===== config.mk =====
export PLATFORM = ihp-sg13g2
export DESIGN_NAME = mem_lane_sequencer_flat
export DESIGN_NICKNAME = d
export VERILOG_FILES = /design/src/rtl/mem_seq_pkg.sv /design/src/rtl/mem_lane_sequencer_if.sv /design/src/rtl/mem_load_align.sv /design/src/rtl/mem_lane_sequencer.sv /design/src/flat_wrapper.sv
export SDC_FILE = /design/constraint.sdc
export NUM_CORES = 1
export LEC_CHECK = 0
export BUFFER_PORTS_ARGS = -buffer_cell sg13g2_buf_2
export CORE_AREA = 18 18 248 182
export DETAILED_ROUTE_END_ITERATION = 12
export DIE_AREA = 0 0 266 200
export MAX_ROUTING_LAYER = Metal4
export PLACE_DENSITY = 0.81
export RECOVER_POWER = 50
export SLEW_MARGIN = 15
export SYNTH_ARGS = -nofsm -noshare
export SYNTH_HDL_FRONTEND = slang
export SYNTH_SLANG_ARGS = --single-unit

===== constraint.sdc =====
create_clock -name clk -period 1.2 [get_ports clk]
set_input_delay 0.3 -clock clk [delete_from_list [all_inputs] [get_ports clk]]
set_output_delay 0.3 -clock clk [all_outputs]
set_load 0.05 [all_outputs]

===== src/rtl/mem_seq_pkg.sv =====
// Shared types and helpers for the memory lane sequencer.
// misaligned() is only used when MEM_SEQ_LOAD_EXT_EN is defined.
package mem_seq_pkg;

    typedef enum logic [1:0] {
        IDLE      = 2'd0,
        ISSUE     = 2'd1,
        WAIT_DATA = 2'd2,
        DONE      = 2'd3
    } seq_state_t;

    localparam logic [1:0] MSIZE_B = 2'd0;
    localparam logic [1:0] MSIZE_H = 2'd1;
    localparam logic [1:0] MSIZE_W = 2'd2;

    // Index of the lowest set bit, or 8 when no bit is set (groups never exceed 8 lanes).
    function automatic int lowestSet(input logic [7:0] v);
        int idx;
        idx = 8;
        for (int i = 7; i >= 0; i--) begin
            if (v[i]) idx = i;
        end
        return idx;
    endfunction

    function automatic logic misaligned(input logic [1:0] size, input logic [1:0] offset);
        case (size)
            MSIZE_B: return 1'b0;
            MSIZE_H: return offset[0];
            MSIZE_W: return offset != 2'd0;
            default: return 1'b1;
        endcase
    endfunction

endpackage


===== src/rtl/mem_lane_sequencer_if.sv =====
// Group/bus signal bundle for mem_lane_sequencer. The slave modport is the sequencer;
// the master modport is its environment. lane_signed exists only with MEM_SEQ_LOAD_EXT_EN.
interface mem_lane_sequencer_if #(
    parameter int LANES = 2,
    parameter int AW    = 32,
    parameter int DW    = 32
);
    logic                   in_valid;
    logic                   in_ready;
    logic [LANES-1:0]       lane_req;
    logic [LANES-1:0]       lane_wr;
    logic [LANES-1:0]       lane_fault;
    logic [LANES*AW-1:0]    lane_addr;
    logic [LANES*2-1:0]     lane_size;
    logic [LANES*DW/8-1:0]  lane_strobe;
    logic [LANES*DW-1:0]    lane_wdata;
`ifdef MEM_SEQ_LOAD_EXT_EN
    logic [LANES-1:0]       lane_signed;
`endif
    logic                   flush;
    logic                   dreq_valid;
    logic [AW-1:0]          dreq_addr;
    logic [1:0]             dreq_size;
    logic [DW/8-1:0]        dreq_strobe;
    logic [DW-1:0]          dreq_data;
    logic                   dresp_addr_ok;
    logic                   dresp_data_ok;
    logic [DW-1:0]          dresp_data;
    logic                   out_valid;
    logic                   out_ready;
    logic [LANES*DW-1:0]    lane_rdata;
    logic [LANES-1:0]       lane_kill;
    logic                   exception_valid;

    modport slave (
        input  in_valid, lane_req, lane_wr, lane_fault, lane_addr, lane_size,
               lane_strobe, lane_wdata,
`ifdef MEM_SEQ_LOAD_EXT_EN
               lane_signed,
`endif
               flush, dresp_addr_ok, dresp_data_ok, dresp_data, out_ready,
        output in_ready, dreq_valid, dreq_addr, dreq_size, dreq_strobe, dreq_data,
               out_valid, lane_rdata, lane_kill, exception_valid
    );

    modport master (
        output in_valid, lane_req, lane_wr, lane_fault, lane_addr, lane_size,
               lane_strobe, lane_wdata,
`ifdef MEM_SEQ_LOAD_EXT_EN
               lane_signed,
`endif
               flush, dresp_addr_ok, dresp_data_ok, dresp_data, out_ready,
        input  in_ready, dreq_valid, dreq_addr, dreq_size, dreq_strobe, dreq_data,
               out_valid, lane_rdata, lane_kill, exception_valid
    );

endinterface


===== src/rtl/mem_load_align.sv =====
// Combinational load extraction: selects the addressed byte/half/word and sign- or zero-extends it.
// Instantiated by mem_lane_sequencer only when MEM_SEQ_LOAD_EXT_EN is defined.
module mem_load_align
    import mem_seq_pkg::*;
#(
    parameter int DW = 32
) (
    input  logic [1:0]    i_offset,
    input  logic [1:0]    i_size,
    input  logic          i_signed,
    input  logic [DW-1:0] i_data,
    output logic [DW-1:0] o_data
);
    logic [DW-1:0] w_shifted;

    assign w_shifted = i_data >> {i_offset, 3'b000};

    always_comb begin
        o_data = w_shifted;
        case (i_size)
            MSIZE_B: o_data = {{(DW-8){i_signed & w_shifted[7]}}, w_shifted[7:0]};
            MSIZE_H: o_data = {{(DW-16){i_signed & w_shifted[15]}}, w_shifted[15:0]};
            default: o_data = w_shifted;
        endcase
    end

endmodule


===== src/rtl/mem_lane_sequencer.sv =====
// Serialises one issue group of memory ops onto a single data bus in lane order, then hands results on.
// Define MEM_SEQ_LOAD_EXT_EN for load extraction/extension and misalignment faults.
module mem_lane_sequencer
    import mem_seq_pkg::*;
#(
    parameter int LANES = 2,
    parameter int AW    = 32,
    parameter int DW    = 32
) (
    input logic                  clk,
    input logic                  resetn,
    mem_lane_sequencer_if.slave  bus
);
    localparam int SW = DW / 8;
    localparam int PW = (LANES > 1) ? $clog2(LANES) : 1;

    seq_state_t r_state, w_nextState;

    logic [LANES-1:0] r_pending, r_kill, r_wr;
    logic             r_flushed, r_exc;
    logic [AW-1:0]    r_addr   [LANES];
    logic [1:0]       r_size   [LANES];
    logic [SW-1:0]    r_strobe [LANES];
    logic [DW-1:0]    r_wdata  [LANES];
    logic [DW-1:0]    r_rdata  [LANES];
`ifdef MEM_SEQ_LOAD_EXT_EN
    logic [LANES-1:0] r_signed;
`endif

    logic [LANES-1:0] w_fault, w_capKill, w_capPending, w_pendingAfter;
    logic [PW-1:0]    w_ptr;
    logic             w_capture, w_flushNow, w_complete, w_dropData;
    logic [DW-1:0]    w_loadData;

    always_comb begin
        w_fault = bus.lane_fault;
`ifdef MEM_SEQ_LOAD_EXT_EN
        for (int i = 0; i < LANES; i++) begin
            if (bus.lane_req[i] && misaligned(bus.lane_size[2*i +: 2], bus.lane_addr[i*AW +: 2]))
                w_fault[i] = 1'b1;
        end
`endif
    end

    // Lanes younger than the first fault are squashed; the faulting lane itself is only suppressed.
    always_comb begin
        w_capKill = '0;
        for (int i = 0; i < LANES; i++) begin
            w_capKill[i] = bus.flush || (i > lowestSet(8'(w_fault)));
        end
        w_capPending = bus.lane_req & ~w_capKill & ~w_fault;
    end

    assign w_ptr        = PW'(lowestSet(8'(r_pending)));
    assign bus.in_ready = (r_state == IDLE) || ((r_state == DONE) && bus.out_ready);
    assign w_capture    = bus.in_valid && bus.in_ready;
    assign w_flushNow   = bus.flush && ((r_state == ISSUE) || (r_state == WAIT_DATA));
    assign w_complete   = ((r_state == ISSUE) && bus.dresp_addr_ok && bus.dresp_data_ok) ||
                          ((r_state == WAIT_DATA) && bus.dresp_data_ok);
    assign w_dropData   = r_flushed || bus.flush;

    always_comb begin
        w_pendingAfter        = r_pending;
        w_pendingAfter[w_ptr] = 1'b0;
    end

`ifdef MEM_SEQ_LOAD_EXT_EN
    mem_load_align #(.DW(DW)) u_align (
        .i_offset (r_addr[w_ptr][1:0]),
        .i_size   (r_size[w_ptr]),
        .i_signed (r_signed[w_ptr]),
        .i_data   (bus.dresp_data),
        .o_data   (w_loadData)
    );
`else
    assign w_loadData = bus.dresp_data;
`endif

    always_ff @(posedge clk) begin
        if (!resetn) r_state <= IDLE;
        else         r_state <= w_nextState;
    end

    // A flush never withdraws an accepted request; it only stops the lanes behind it.
    always_comb begin
        w_nextState     = r_state;
        bus.dreq_valid  = 1'b0;
        bus.dreq_addr   = '0;
        bus.dreq_size   = '0;
        bus.dreq_strobe = '0;
        bus.dreq_data   = '0;
        bus.out_valid   = 1'b0;
        case (r_state)
            IDLE: begin
                if (w_capture) w_nextState = (|w_capPending) ? ISSUE : DONE;
            end
            ISSUE: begin
                bus.dreq_valid  = 1'b1;
                bus.dreq_addr   = r_addr[w_ptr];
                bus.dreq_size   = r_size[w_ptr];
                bus.dreq_strobe = r_strobe[w_ptr];
                bus.dreq_data   = r_wdata[w_ptr];
                if (bus.dresp_addr_ok) begin
                    if (bus.dresp_data_ok)
                        w_nextState = (w_dropData || (w_pendingAfter == '0)) ? DONE : ISSUE;
                    else
                        w_nextState = WAIT_DATA;
                end
            end
            WAIT_DATA: begin
                if (bus.dresp_data_ok)
                    w_nextState = (w_dropData || (w_pendingAfter == '0)) ? DONE : ISSUE;
            end
            DONE: begin
                bus.out_valid = 1'b1;
                if (w_capture)          w_nextState = (|w_capPending) ? ISSUE : DONE;
                else if (bus.out_ready) w_nextState = IDLE;
            end
            default: w_nextState = IDLE;
        endcase
    end

    always_ff @(posedge clk) begin
        if (!resetn) begin
            r_pending <= '0;
            r_kill    <= '0;
            r_wr      <= '0;
            r_flushed <= 1'b0;
            r_exc     <= 1'b0;
`ifdef MEM_SEQ_LOAD_EXT_EN
            r_signed  <= '0;
`endif
            for (int i = 0; i < LANES; i++) begin
                r_addr[i]   <= '0;
                r_size[i]   <= '0;
                r_strobe[i] <= '0;
                r_wdata[i]  <= '0;
                r_rdata[i]  <= '0;
            end
        end else if (w_capture) begin
            r_pending <= w_capPending;
            r_kill    <= w_capKill;
            r_wr      <= bus.lane_wr;
            r_flushed <= 1'b0;
            r_exc     <= |w_fault;
`ifdef MEM_SEQ_LOAD_EXT_EN
            r_signed  <= bus.lane_signed;
`endif
            for (int i = 0; i < LANES; i++) begin
                r_addr[i]   <= bus.lane_addr[i*AW +: AW];
                r_size[i]   <= bus.lane_size[2*i +: 2];
                r_strobe[i] <= bus.lane_strobe[i*SW +: SW];
                r_wdata[i]  <= bus.lane_wdata[i*DW +: DW];
                r_rdata[i]  <= '0;
            end
        end else begin
            if (w_flushNow) begin
                r_kill    <= r_kill | r_pending;
                r_flushed <= 1'b1;
            end
            if (w_complete) begin
                r_pending[w_ptr] <= 1'b0;
                if (!r_wr[w_ptr] && !w_dropData) r_rdata[w_ptr] <= w_loadData;
            end
        end
    end

    always_comb begin
        bus.lane_rdata = '0;
        for (int i = 0; i < LANES; i++) begin
            bus.lane_rdata[i*DW +: DW] = r_rdata[i];
        end
    end

    assign bus.lane_kill       = r_kill;
    assign bus.exception_valid = r_exc;

endmodule

===== src/flat_wrapper.sv =====
// flat-port wrapper written by rule: the top's interface ports become plain ports
module mem_lane_sequencer_flat import mem_seq_pkg::*;
#(
    parameter int LANES = 2,
    parameter int AW    = 32,
    parameter int DW    = 32
)
  (clk, resetn, bus_in_valid, bus_lane_req, bus_lane_wr, bus_lane_fault, bus_lane_addr, bus_lane_size, bus_lane_strobe, bus_lane_wdata, bus_flush, bus_dresp_addr_ok, bus_dresp_data_ok, bus_dresp_data, bus_out_ready, bus_in_ready, bus_dreq_valid, bus_dreq_addr, bus_dreq_size, bus_dreq_strobe, bus_dreq_data, bus_out_valid, bus_lane_rdata, bus_lane_kill, bus_exception_valid);
  mem_lane_sequencer_if #(.LANES(LANES), .AW(AW), .DW(DW)) bus_i ();
  input logic clk;
  input logic resetn;
  input wire logic [$bits(bus_i.in_valid)-1:0] bus_in_valid;
  input wire logic [$bits(bus_i.lane_req)-1:0] bus_lane_req;
  input wire logic [$bits(bus_i.lane_wr)-1:0] bus_lane_wr;
  input wire logic [$bits(bus_i.lane_fault)-1:0] bus_lane_fault;
  input wire logic [$bits(bus_i.lane_addr)-1:0] bus_lane_addr;
  input wire logic [$bits(bus_i.lane_size)-1:0] bus_lane_size;
  input wire logic [$bits(bus_i.lane_strobe)-1:0] bus_lane_strobe;
  input wire logic [$bits(bus_i.lane_wdata)-1:0] bus_lane_wdata;
  input wire logic [$bits(bus_i.flush)-1:0] bus_flush;
  input wire logic [$bits(bus_i.dresp_addr_ok)-1:0] bus_dresp_addr_ok;
  input wire logic [$bits(bus_i.dresp_data_ok)-1:0] bus_dresp_data_ok;
  input wire logic [$bits(bus_i.dresp_data)-1:0] bus_dresp_data;
  input wire logic [$bits(bus_i.out_ready)-1:0] bus_out_ready;
  output wire logic [$bits(bus_i.in_ready)-1:0] bus_in_ready;
  output wire logic [$bits(bus_i.dreq_valid)-1:0] bus_dreq_valid;
  output wire logic [$bits(bus_i.dreq_addr)-1:0] bus_dreq_addr;
  output wire logic [$bits(bus_i.dreq_size)-1:0] bus_dreq_size;
  output wire logic [$bits(bus_i.dreq_strobe)-1:0] bus_dreq_strobe;
  output wire logic [$bits(bus_i.dreq_data)-1:0] bus_dreq_data;
  output wire logic [$bits(bus_i.out_valid)-1:0] bus_out_valid;
  output wire logic [$bits(bus_i.lane_rdata)-1:0] bus_lane_rdata;
  output wire logic [$bits(bus_i.lane_kill)-1:0] bus_lane_kill;
  output wire logic [$bits(bus_i.exception_valid)-1:0] bus_exception_valid;
  assign bus_i.in_valid = bus_in_valid;
  assign bus_i.lane_req = bus_lane_req;
  assign bus_i.lane_wr = bus_lane_wr;
  assign bus_i.lane_fault = bus_lane_fault;
  assign bus_i.lane_addr = bus_lane_addr;
  assign bus_i.lane_size = bus_lane_size;
  assign bus_i.lane_strobe = bus_lane_strobe;
  assign bus_i.lane_wdata = bus_lane_wdata;
  assign bus_i.flush = bus_flush;
  assign bus_i.dresp_addr_ok = bus_dresp_addr_ok;
  assign bus_i.dresp_data_ok = bus_dresp_data_ok;
  assign bus_i.dresp_data = bus_dresp_data;
  assign bus_i.out_ready = bus_out_ready;
  assign bus_in_ready = bus_i.in_ready;
  assign bus_dreq_valid = bus_i.dreq_valid;
  assign bus_dreq_addr = bus_i.dreq_addr;
  assign bus_dreq_size = bus_i.dreq_size;
  assign bus_dreq_strobe = bus_i.dreq_strobe;
  assign bus_dreq_data = bus_i.dreq_data;
  assign bus_out_valid = bus_i.out_valid;
  assign bus_lane_rdata = bus_i.lane_rdata;
  assign bus_lane_kill = bus_i.lane_kill;
  assign bus_exception_valid = bus_i.exception_valid;
  mem_lane_sequencer #(.LANES(LANES), .AW(AW), .DW(DW)) u_core (.clk(clk), .resetn(resetn), .bus(bus_i));
endmodule

==> flow_metrics.py, run 1 <==
metrics = {
    "run_status": {
        "status": "finished, violations left",
        "failed_checks": "negative setup slack",
    },
    "setup_path": {
        "start_kind": "register",
        "critical_path.max_fanout": 7,
        "crit_top_cell": "buf_8",
        "path_class": "register to output pin",
        "crit_path_max_incr_delay_ps": 190,
        "worstPathRequired_ps": 900,
        "slowest_stage": "dfrbpq_1",
        "cp-end-kind": "output pin",
        "path_cells": "nor2b_2 > buf_2 > buf_8 > buf_16 > nand2_2 > a21oi_2 > buf_8",
        "cp.arrival_ps": 1190,
    },
    "global_routing": {
        "gr-usage-metal3_pct": 18.12,
        "grt_busiest_layer": "Metal2",
        "grt_pass1_vias": 10595,
        "grtUsageTotal_pct": 16.32,
        "antenna_found_initial": 0,
        "overflow": 0,
        "metal2_usage_pct": 30.23,
        "grt_max_degree": 9,
        "grt.metal4_usage_pct": 0.1472,
        "grt_pass1_wl_um": 74660,
    },
    "power_and_ir_drop": {
        "peakVddDrop_uv": 11520,
        "power_frac_comb_pct": 20.3,
        "switching_share_pct": 22.08,
        "p_total_w": 0.02065,
        "switching_power_w": 0.004560,
        "p_per_area_mw_per_mm2": 660.1,
        "cell_internal_pwr_w": 0.01609,
        "p_leak_nw": 750.2,
        "p_clk_share_pct": 28.5,
        "seqPwrFrac_pct": 51.2,
    },
    "sta": {
        "relSlewSlack_pct": 89.38,
        "fin_tns_setup_ps": -28760,
        "worstMarginPinSlew_ps": 266.4,
        "period_share_pct": 124.4,
        "fin_hold_ws_ps": 161.6,
        "fmax_ghz": 0.6699,
        "period_needed_ps": 1493,
        "rsz0062_at_grt": "true",
        "finalSetupViolCount": 271,
        "report.final.slew_viol_count": 0,
        "skew_ps": 26.87,
        "finalWorstSetupSlack_ps": -292.8,
        "hold_violations": 0,
        "drv_fanout": 0,
    },
    "synthesis": {
        "synthTopCellsByCount": "nand2_1, a21oi_1, dfrbpq_1",
        "ys_types": 26,
        "netlist.area_leader.share_pct": 54.34,
        "syn-instance-count": 1134,
        "synth_top_cell_by_area": "dfrbpq_1",
        "syn_area_sq_mm": 0.01929,
        "synth_warnings": 1,
        "ys_seq_area_share_pct": 54.34,
        "yosysMostFrequentCell": "nand2_1",
        "synth_ff_type": "dfrbpq_1",
        "synth-seq-cells": 214,
        "synthTopCellsByArea": "dfrbpq_1, nand2_1, a21oi_1",
        "postSynthAreaPerCell_sq_um": 17.01,
    },
    "final_layout": {
        "final_core_util_pct": 83.89,
        "insertedDiodeCount": 0,
        "area_delta_synth_final_pct": 62.16,
        "drive_gt1_share_pct": 48.20,
        "multiInputGateArea_sq_mm": 0.009322,
        "seqCellArea_sq_mm": 0.01049,
        "finalNonFillerCells": 1834,
        "final_nets": 2019,
        "num-fill-cells": 1104,
    },
    "routing": {
        "drc": 0,
        "via_count": 11150,
        "ant_nets": 0,
        "wl_per_cell_um": 34.18,
        "dr.pass1.iters": 5,
        "via_per_inst": 6.080,
        "first_iter_violations": 975,
        "wirelength_um": 62690,
    },
    "clocking": {
        "cts_hold_buf": 0,
        "h-tree-depth": 2,
        "clk_path_buf_depth": 3,
        "cts-root-buf": "buf_8",
        "cts_made_buffers": 32,
        "path_clk_slew_ps": 30,
        "cts_tree": "built",
        "clock_sinks": 214,
        "insertion_delay_ps": 320,
    },
    "run": {
        "cap_violations": 0,
    },
    "floorplan": {
        "die-height_um": 200,
        "die_area_sq_mm": 0.05320,
        "start_util_pct": 51.73,
        "n_tap_cell": 0,
        "die_w_um": 266,
        "rows": 43,
        "ios": 325,
        "core_sq_mm": 0.03729,
    },
    "min_path": {
        "hold_path_class": "input port to register",
    },
    "placed_design": {
        "detailed_place_hpwl_um": 38660,
        "portBuffers": 324,
        "dp.cells": 1765,
        "globalplace.congestion": 0.7436,
    },
}
-- cells by family (layout without fill, tap and decap cells) --
logic type             count (synthesis)  after routing  synth area share [%]
AND/OR/NAND/NOR                      521            521                 21.72
AO/OA/AOI/OAI                        227            227                 10.81
flip-flops                           214            214                 54.34
buffers and inverters                105            592                 6.903
multiplexers                          65             65                 6.113
other                                  1            214               0.03762
XOR/XNOR                               1              1               0.07524
-- layer usage --
| layer | vias to the layer above | wire length, um |
|---|---|---|
| Metal5 | - | 0 |
| Metal4 | 0 | 3520 |
| Metal3 | 530 | 24030 |
| Metal2 | 5489 | 35140 |
| Metal1 | 5131 | - |
-- sequential cells by signal, indices dropped and copies added, names as in the netlist --
signal / count
u_core.r_size: 4
u_core.r_pending: 2
u_core.r_rdata: 64
u_core.r_flushed: 1
u_core.r_wr: 2
u_core.bus.exception_valid: 1
u_core.r_addr: 64
u_core.bus.lane_kill: 2
u_core.r_state: 2
u_core.r_wdata: 64
u_core.r_strobe: 8
-- final timing paths --
path | start | cells past startpoint | slack [ps] | endpoint
max | u_core.r_pending[1] | 7 | -290 | bus_dreq_addr[24]
min | bus_lane_addr[50] | 3 | 160 | u_core.r_addr[1][18]
max reg2reg | u_core.r_state[1] | 9 | -130 | u_core.r_wdata[0][23]
min reg2reg | u_core.r_strobe[0][0] | 2 | 300 | u_core.r_strobe[0][0]
-- power groups by stage --
stage                     Clock [W]  Combinational, W  Sequential (W)
after floorplan                   0           0.00155          0.0106
after global placement            0           0.00242          0.0106
after detailed placement          0           0.00248          0.0106
after CTS                   0.00574           0.00275          0.0105
after global routing        0.00608           0.00438          0.0106
final                       0.00588           0.00419          0.0106
-- critical path, delay by kind of cell (launching register included) --
kind / cells / cell delay (ps)
AO/OA/AOI/OAI: 1 / 100
AND/OR/NAND/NOR: 2 / 230
buffers and inverters: 4 / 390
flip-flops: 1 / 190
-- stage by stage --
step                setup WS [ps]  area (sq um)
finish                     -292.8         31290
global route               -373.6         31290
CTS                        -290.4         28430
detailed placement         -216.8         24920
global placement           -134.0         24900
floorplan                  -86.45         21070
-- repair_timing --
action                     in CTS  in global routing
setup buffers                  10                 26
pin swaps                      50                194
resized for setup             304                406
gates cloned                    0                  0
setup endpoints to repair     153                271
-- placed cells by master, fill, tap and decap left out, drive strengths merged, types with 2 or more instances in the layout --
cell type	Yosys	layout
a21oi	217	217
a221oi	3	3
and2	3	3
and3	64	64
buf	100	586
dfrbpq	214	214
inv	5	6
mux2	65	65
nand2	426	426
nand2b	3	3
nand3	6	6
nand3b	3	3
nand4	2	2
nor2	5	5
nor2b	3	3
nor3	5	5
o21ai	6	6
tiehi	1	214
-- cell type report --
cell class,instances,area share [%]
inverter,5,0.09279
clock buffer,33,4.437
clock inverter,1,0.02320
sequential,214,33.52
timing repair buffer,553,27.16
multi-input combinational,814,29.80
tie,214,4.964
Note: power is estimated with default switching activity, not from simulation.
==> run 2: changes to the inputs <==
--- a/config.mk
+++ b/config.mk
@@ -7,6 +7,7 @@
 export LEC_CHECK = 0
 export BUFFER_PORTS_ARGS = -buffer_cell sg13g2_buf_2
 export CORE_AREA = 18 18 248 182
+export CTS_BUF_LIST = sg13g2_buf_16
 export DETAILED_ROUTE_END_ITERATION = 12
 export DIE_AREA = 0 0 266 200
 export MAX_ROUTING_LAYER = Metal4
==> run 2 against run 1 <==
Effect of this change:
- non-clock buffer count down 25
- clock-buffer cell count unchanged
- combinational power down 31%
- routed wire length down 20%
- first-iteration DRC count down 37%
- die area unchanged
- largest power group unchanged
- the run still ends with negative setup slack unresolved
==> flow_metrics.py, run 2 (synthesized netlist as in run 1, its figures left out) <==
metrics = {
    "run_status": {
        "status": "finished, violations left",
        "failed_checks": "negative setup slack",
    },
    "placed_design": {
        "pre_cts_slack_ps": -216.8,
        "dp.cells": 1765,
        "detailed_place_hpwl_um": 38660,
        "globalplace.congestion": 0.7436,
        "portBuffers": 324,
    },
    "final_layout": {
        "reg_top3": "u_core.r_addr (64), u_core.r_rdata (64), u_core.r_wdata (64)",
        "num-fill-cells": 1479,
        "drive_gt1_share_pct": 32.50,
        "seqCellArea_sq_mm": 0.01049,
        "layout_common_cells": "nand2_1, buf_2, tiehi",
        "area_delta_synth_final_pct": 49.46,
        "final_nets": 1994,
        "insertedDiodeCount": 0,
        "multiInputGateArea_sq_mm": 0.008112,
        "finalNonFillerCells": 1809,
        "final_common_cell": "nand2_1",
    },
    "setup_path": {
        "cp_top_family": "buffers and inverters",
        "cp.arrival_ps": 1110,
        "crit_start": "u_core.r_pending[1]",
        "r2r_start": "u_core.r_pending[1]",
        "slowest_stage": "dfrbpq_1",
        "critical_path.max_fanout": 6,
        "path_class": "register to output pin",
        "path_cells": "nor2b_2 > buf_2 > buf_8 > buf_16 > nand2_2 > a21oi_2 > buf_8",
        "crit_path_max_incr_delay_ps": 170,
        "worstPathRequired_ps": 900,
        "start_kind": "register",
        "critPathBufInv": 4,
        "crit_top_cell": "buf_8",
        "cp-end-kind": "output pin",
    },
    "clocking": {
        "insertion_delay_ps": 250,
        "h-tree-depth": 2,
        "cts_tree": "built",
        "cts_hold_buf": 0,
        "cts-root-buf": "buf_16",
        "cts_made_buffers": 32,
        "clk_path_buf_depth": 3,
        "path_clk_slew_ps": 30,
        "clock_sinks": 214,
    },
    "global_routing": {
        "grt_pass1_vias": 10557,
        "antenna_found_initial": 0,
        "grtUsageTotal_pct": 16.34,
        "grt_max_degree": 9,
        "overflow": 0,
        "grt_pass1_wl_um": 74640,
    },
    "sta": {
        "period_needed_ps": 1411,
        "report.final.slew_viol_count": 0,
        "period_share_pct": 117.6,
        "fmax_ghz": 0.7086,
        "drv_fanout": 0,
        "rsz0062_at_grt": "true",
        "hold_violations": 0,
        "relSlewSlack_pct": 90.15,
        "worstMarginPinSlew_ps": 247.1,
        "skew_ps": 8.840,
        "fin_tns_setup_ps": -13760,
        "fin_hold_ws_ps": 225.4,
        "finalWorstSetupSlack_ps": -211.3,
        "finalSetupViolCount": 147,
    },
    "power_and_ir_drop": {
        "p_per_area_mw_per_mm2": 677.1,
        "p_leak_nw": 805.1,
        "peakVddDrop_uv": 21700,
        "p_total_w": 0.01952,
    },
    "routing": {
        "wirelength_um": 50050,
        "first_iter_violations": 618,
        "via_count": 9965,
        "ant_nets": 0,
        "dr.pass1.iters": 5,
        "drc": 0,
        "via_per_inst": 5.509,
        "wl_per_cell_um": 27.67,
    },
    "floorplan": {
        "die_area_sq_mm": 0.05320,
        "die_w_um": 266,
        "n_tap_cell": 0,
        "ios": 325,
        "die-height_um": 200,
        "core_sq_mm": 0.03729,
        "rows": 43,
        "start_util_pct": 51.73,
    },
    "min_path": {
        "hold_path_class": "input port to register",
        "hp-start": "bus_lane_strobe[7]",
    },
    "run": {
        "cap_violations": 0,
    },
}
## run 2: cell types whose count changed in the layout (fill, tap and decap cells not counted), sizes merged
cell,previous run,this run
buf,586,561
## run 2: worst paths after layout
check	slack, ps	depth (start not counted)	to
min	230	3	u_core.r_strobe[1][3]
max	-210	7	bus_dreq_addr[28]
max reg2reg	-70	9	u_core.r_rdata[1][8]
min reg2reg	300	2	u_core.r_addr[0][0]
## run 2: tightest hold or removal path, cell delays in order
cell and delay (ps):
buf_2 60, nand2_1 30, a21oi_1 50
## run 2: cell type report
type	count	share of cell area, %
timing repair buffer	528	24.80
inverter	5	0.09439
sequential	214	36.36
multi-input combinational	814	28.13
tie	214	5.386
clock inverter	1	0.02517
clock buffer	33	5.191
## run 2: power breakdown
| part | switching [W] | internal (W) |
|---|---|---|
| clock | 0.00206 | 0.00400 |
| sequential | 0.000204 | 0.0104 |
| combinational | 0.00161 | 0.00130 |
| total | 0.00387 | 0.0157 |
## run 2: what timing repair did
action,in CTS,in global routing
pin swaps,49,52
setup buffers,7,3
resized for setup,302,47
endpoints found under the setup margin,150,272
hold endpoints to repair,0,0
## run 2: per-stage QoR
stage	cell area [sq um]	util [%]
2_1_floorplan	21070	-
3_3_place_gp	24900	66.76
3_5_place_dp	24920	66.82
4_1_cts	28540	76.52
5_1_grt	28830	77.32
6_report	28830	77.32
## run 2: metal layers
layer,routed length (um),track usage (%),vias to the layer above
Metal5,0,-,-
Metal4,1563,0.2208,0
Metal3,21000,18.20,249
Metal2,27490,30.09,4648
Metal1,-,-,5068
==> run 3: changes to the inputs <==
--- a/config.mk
+++ b/config.mk
@@ -13,6 +13,7 @@
 export MAX_ROUTING_LAYER = Metal4
 export PLACE_DENSITY = 0.81
 export RECOVER_POWER = 50
+export SKIP_LAST_GASP = 1
 export SLEW_MARGIN = 15
 export SYNTH_ARGS = -nofsm -noshare
 export SYNTH_HDL_FRONTEND = slang
==> constraint.sdc (replaced) <==
create_clock -name clk -period 1.4 [get_ports clk]
set_input_delay 0.35 -clock clk [delete_from_list [all_inputs] [get_ports clk]]
set_output_delay 0.35 -clock clk [all_outputs]
set_load 0.05 [all_outputs]
==> run 3 against run 2 <==
Effect of this change:
- the flow still finishes with violations (negative setup slack)
- clock-buffer cell count unchanged
- via count down 1.1%
- hold slack better by 51 ps
- critical path type unchanged
- critical endpoint is now bus_dreq_addr[3]
- largest cell class unchanged
- largest power group unchanged
- highest routed layer unchanged
==> flow_metrics.py, run 3 (synthesized netlist as in run 1, its figures left out) <==
metrics = {
    "floorplan": {
        "die_w_um": 266,
        "n_tap_cell": 0,
        "start_util_pct": 51.73,
        "rows": 43,
        "die-height_um": 200,
        "core_sq_mm": 0.03729,
        "die_area_sq_mm": 0.05320,
        "ios": 325,
    },
    "clocking": {
        "cts_made_buffers": 32,
        "h-tree-depth": 2,
        "clk_path_buf_depth": 3,
        "cts-root-buf": "buf_16",
        "cts_tree": "built",
        "clock_sinks": 214,
        "path_clk_slew_ps": 20,
        "insertion_delay_ps": 250,
    },
    "final_layout": {
        "layout_common_cells": "nand2_1, tiehi, buf_2",
        "insertedDiodeCount": 0,
        "final_nets": 1986,
        "seqCellArea_sq_mm": 0.01049,
        "reg_top3": "u_core.r_addr (64), u_core.r_rdata (64), u_core.r_wdata (64)",
        "final_cell_area_sq_mm": 0.02787,
        "area_delta_synth_final_pct": 44.46,
        "multiInputGateArea_sq_mm": 0.008025,
        "num-fill-cells": 1556,
        "final_common_cell": "nand2_1",
        "drive_gt1_share_pct": 28.26,
        "final_core_util_pct": 74.73,
    },
    "run_status": {
        "failed_checks": "negative setup slack",
        "status": "finished, violations left",
    },
    "routing": {
        "via_per_inst": 5.473,
        "wirelength_um": 49910,
        "via_count": 9856,
        "wl_per_cell_um": 27.71,
        "ant_nets": 0,
        "dr.pass1.iters": 5,
        "first_iter_violations": 648,
        "drc": 0,
    },
    "setup_path": {
        "worstPathRequired_ps": 1050,
        "slowest_stage": "dfrbpq_2",
        "cp_top_family": "buffers and inverters",
        "path_class": "register to output pin",
        "cp.arrival_ps": 1150,
        "crit_top_cell": "buf_8",
        "crit_path_max_incr_delay_ps": 180,
        "path_cells": "nor2b_2 > buf_8 > buf_16 > buf_1 > nand2_2 > a21oi_2 > buf_8",
        "cp-end-kind": "output pin",
        "critical_path.max_fanout": 7,
        "critPathBufInv": 4,
        "start_kind": "register",
    },
    "sta": {
        "rsz0062_at_grt": "true",
        "relSlewSlack_pct": 89.46,
        "skew_ps": 4.402,
        "finalSetupViolCount": 110,
        "drv_fanout": 0,
        "period_needed_ps": 1498,
        "hold_violations": 0,
        "worstMarginPinSlew_ps": 264.2,
        "finalWorstSetupSlack_ps": -98.19,
        "fmax_ghz": 0.6675,
        "period_share_pct": 107.0,
        "report.final.slew_viol_count": 0,
    },
    "global_routing": {
        "grt_pass1_wl_um": 73990,
        "grt_pass1_vias": 10354,
        "overflow": 0,
        "antenna_found_initial": 0,
        "grt_max_degree": 9,
        "grtUsageTotal_pct": 16.35,
    },
    "min_path": {
        "hold_path_class": "input port to register",
    },
    "placed_design": {
        "place_area_sq_mm": 0.02441,
        "pre_cts_slack_ps": -187.5,
        "globalplace.congestion": 0.7410,
        "portBuffers": 324,
        "detailed_place_hpwl_um": 38050,
    },
    "power_and_ir_drop": {
        "p_per_area_mw_per_mm2": 593.3,
        "p_leak_nw": 836.2,
        "peakVddDrop_uv": 13130,
        "p_total_w": 0.01653,
    },
    "run": {
        "cap_violations": 0,
    },
}
## run 3: what timing repair did
item / in CTS / in global routing
gates resized for setup: 277 / 40
pin swaps: 29 / 34
hold buffers: 0 / 0
setup buffers: 10 / 9
endpoints found under the setup margin: 103 / 85
hold endpoints to repair: 0 / 0
## run 3: final timing paths
path | from | endpoint | slack, ps | cells past startpoint
min reg2reg | u_core.r_addr[0][17] | u_core.r_addr[0][17] | 290 | 2
max reg2reg | u_core.r_state[0] | u_core.r_addr[1][8] | -60 | 8
max | u_core.r_pending[1] | bus_dreq_addr[3] | -100 | 7
min | bus_lane_addr[13] | u_core.r_addr[0][13] | 280 | 3
## run 3: power by group
group / internal (W) / total, W / switching (W)
Clock: 0.00343 / 0.00521 / 0.00178
Combinational: 0.000939 / 0.00229 / 0.00135
Sequential: 0.00888 / 0.00904 / 0.000161
## run 3: final cells by class
class	instances	area share (%)
Timing Repair Buffer	520	22.50
Sequential cell	214	37.64
Tie cell	214	5.573
Clock inverter	1	0.02604
Inverter	5	0.09766
Multi-Input combinational cell	814	28.80
Clock buffer	33	5.371
## run 3: per-stage QoR
stage	cells	hold WS (ps)	setup TNS [ps]
finish	1801	276.1	-3246
CTS	1792	247.6	-4232
detailed placement	1748	288.2	-6093
floorplan	1347	265.3	0
global placement	1747	284.8	-3780
global route	1801	251.3	-23520
## run 3: worst min-delay path: stages
cell     delay [ps]
buf_2            60
nand2_1          30
a21oi_1          50
## run 3: routing by layer
| metal | wire length (um) | vias to the layer above | GRT usage [%] |
|---|---|---|---|
| Metal3 | 21290 | 273 | 18.20 |
| Metal2 | 26880 | 4525 | 30.25 |
| Metal1 | - | 5058 | - |
| Metal5 | 0 | - | - |
| Metal4 | 1740 | 0 | 0.1145 |
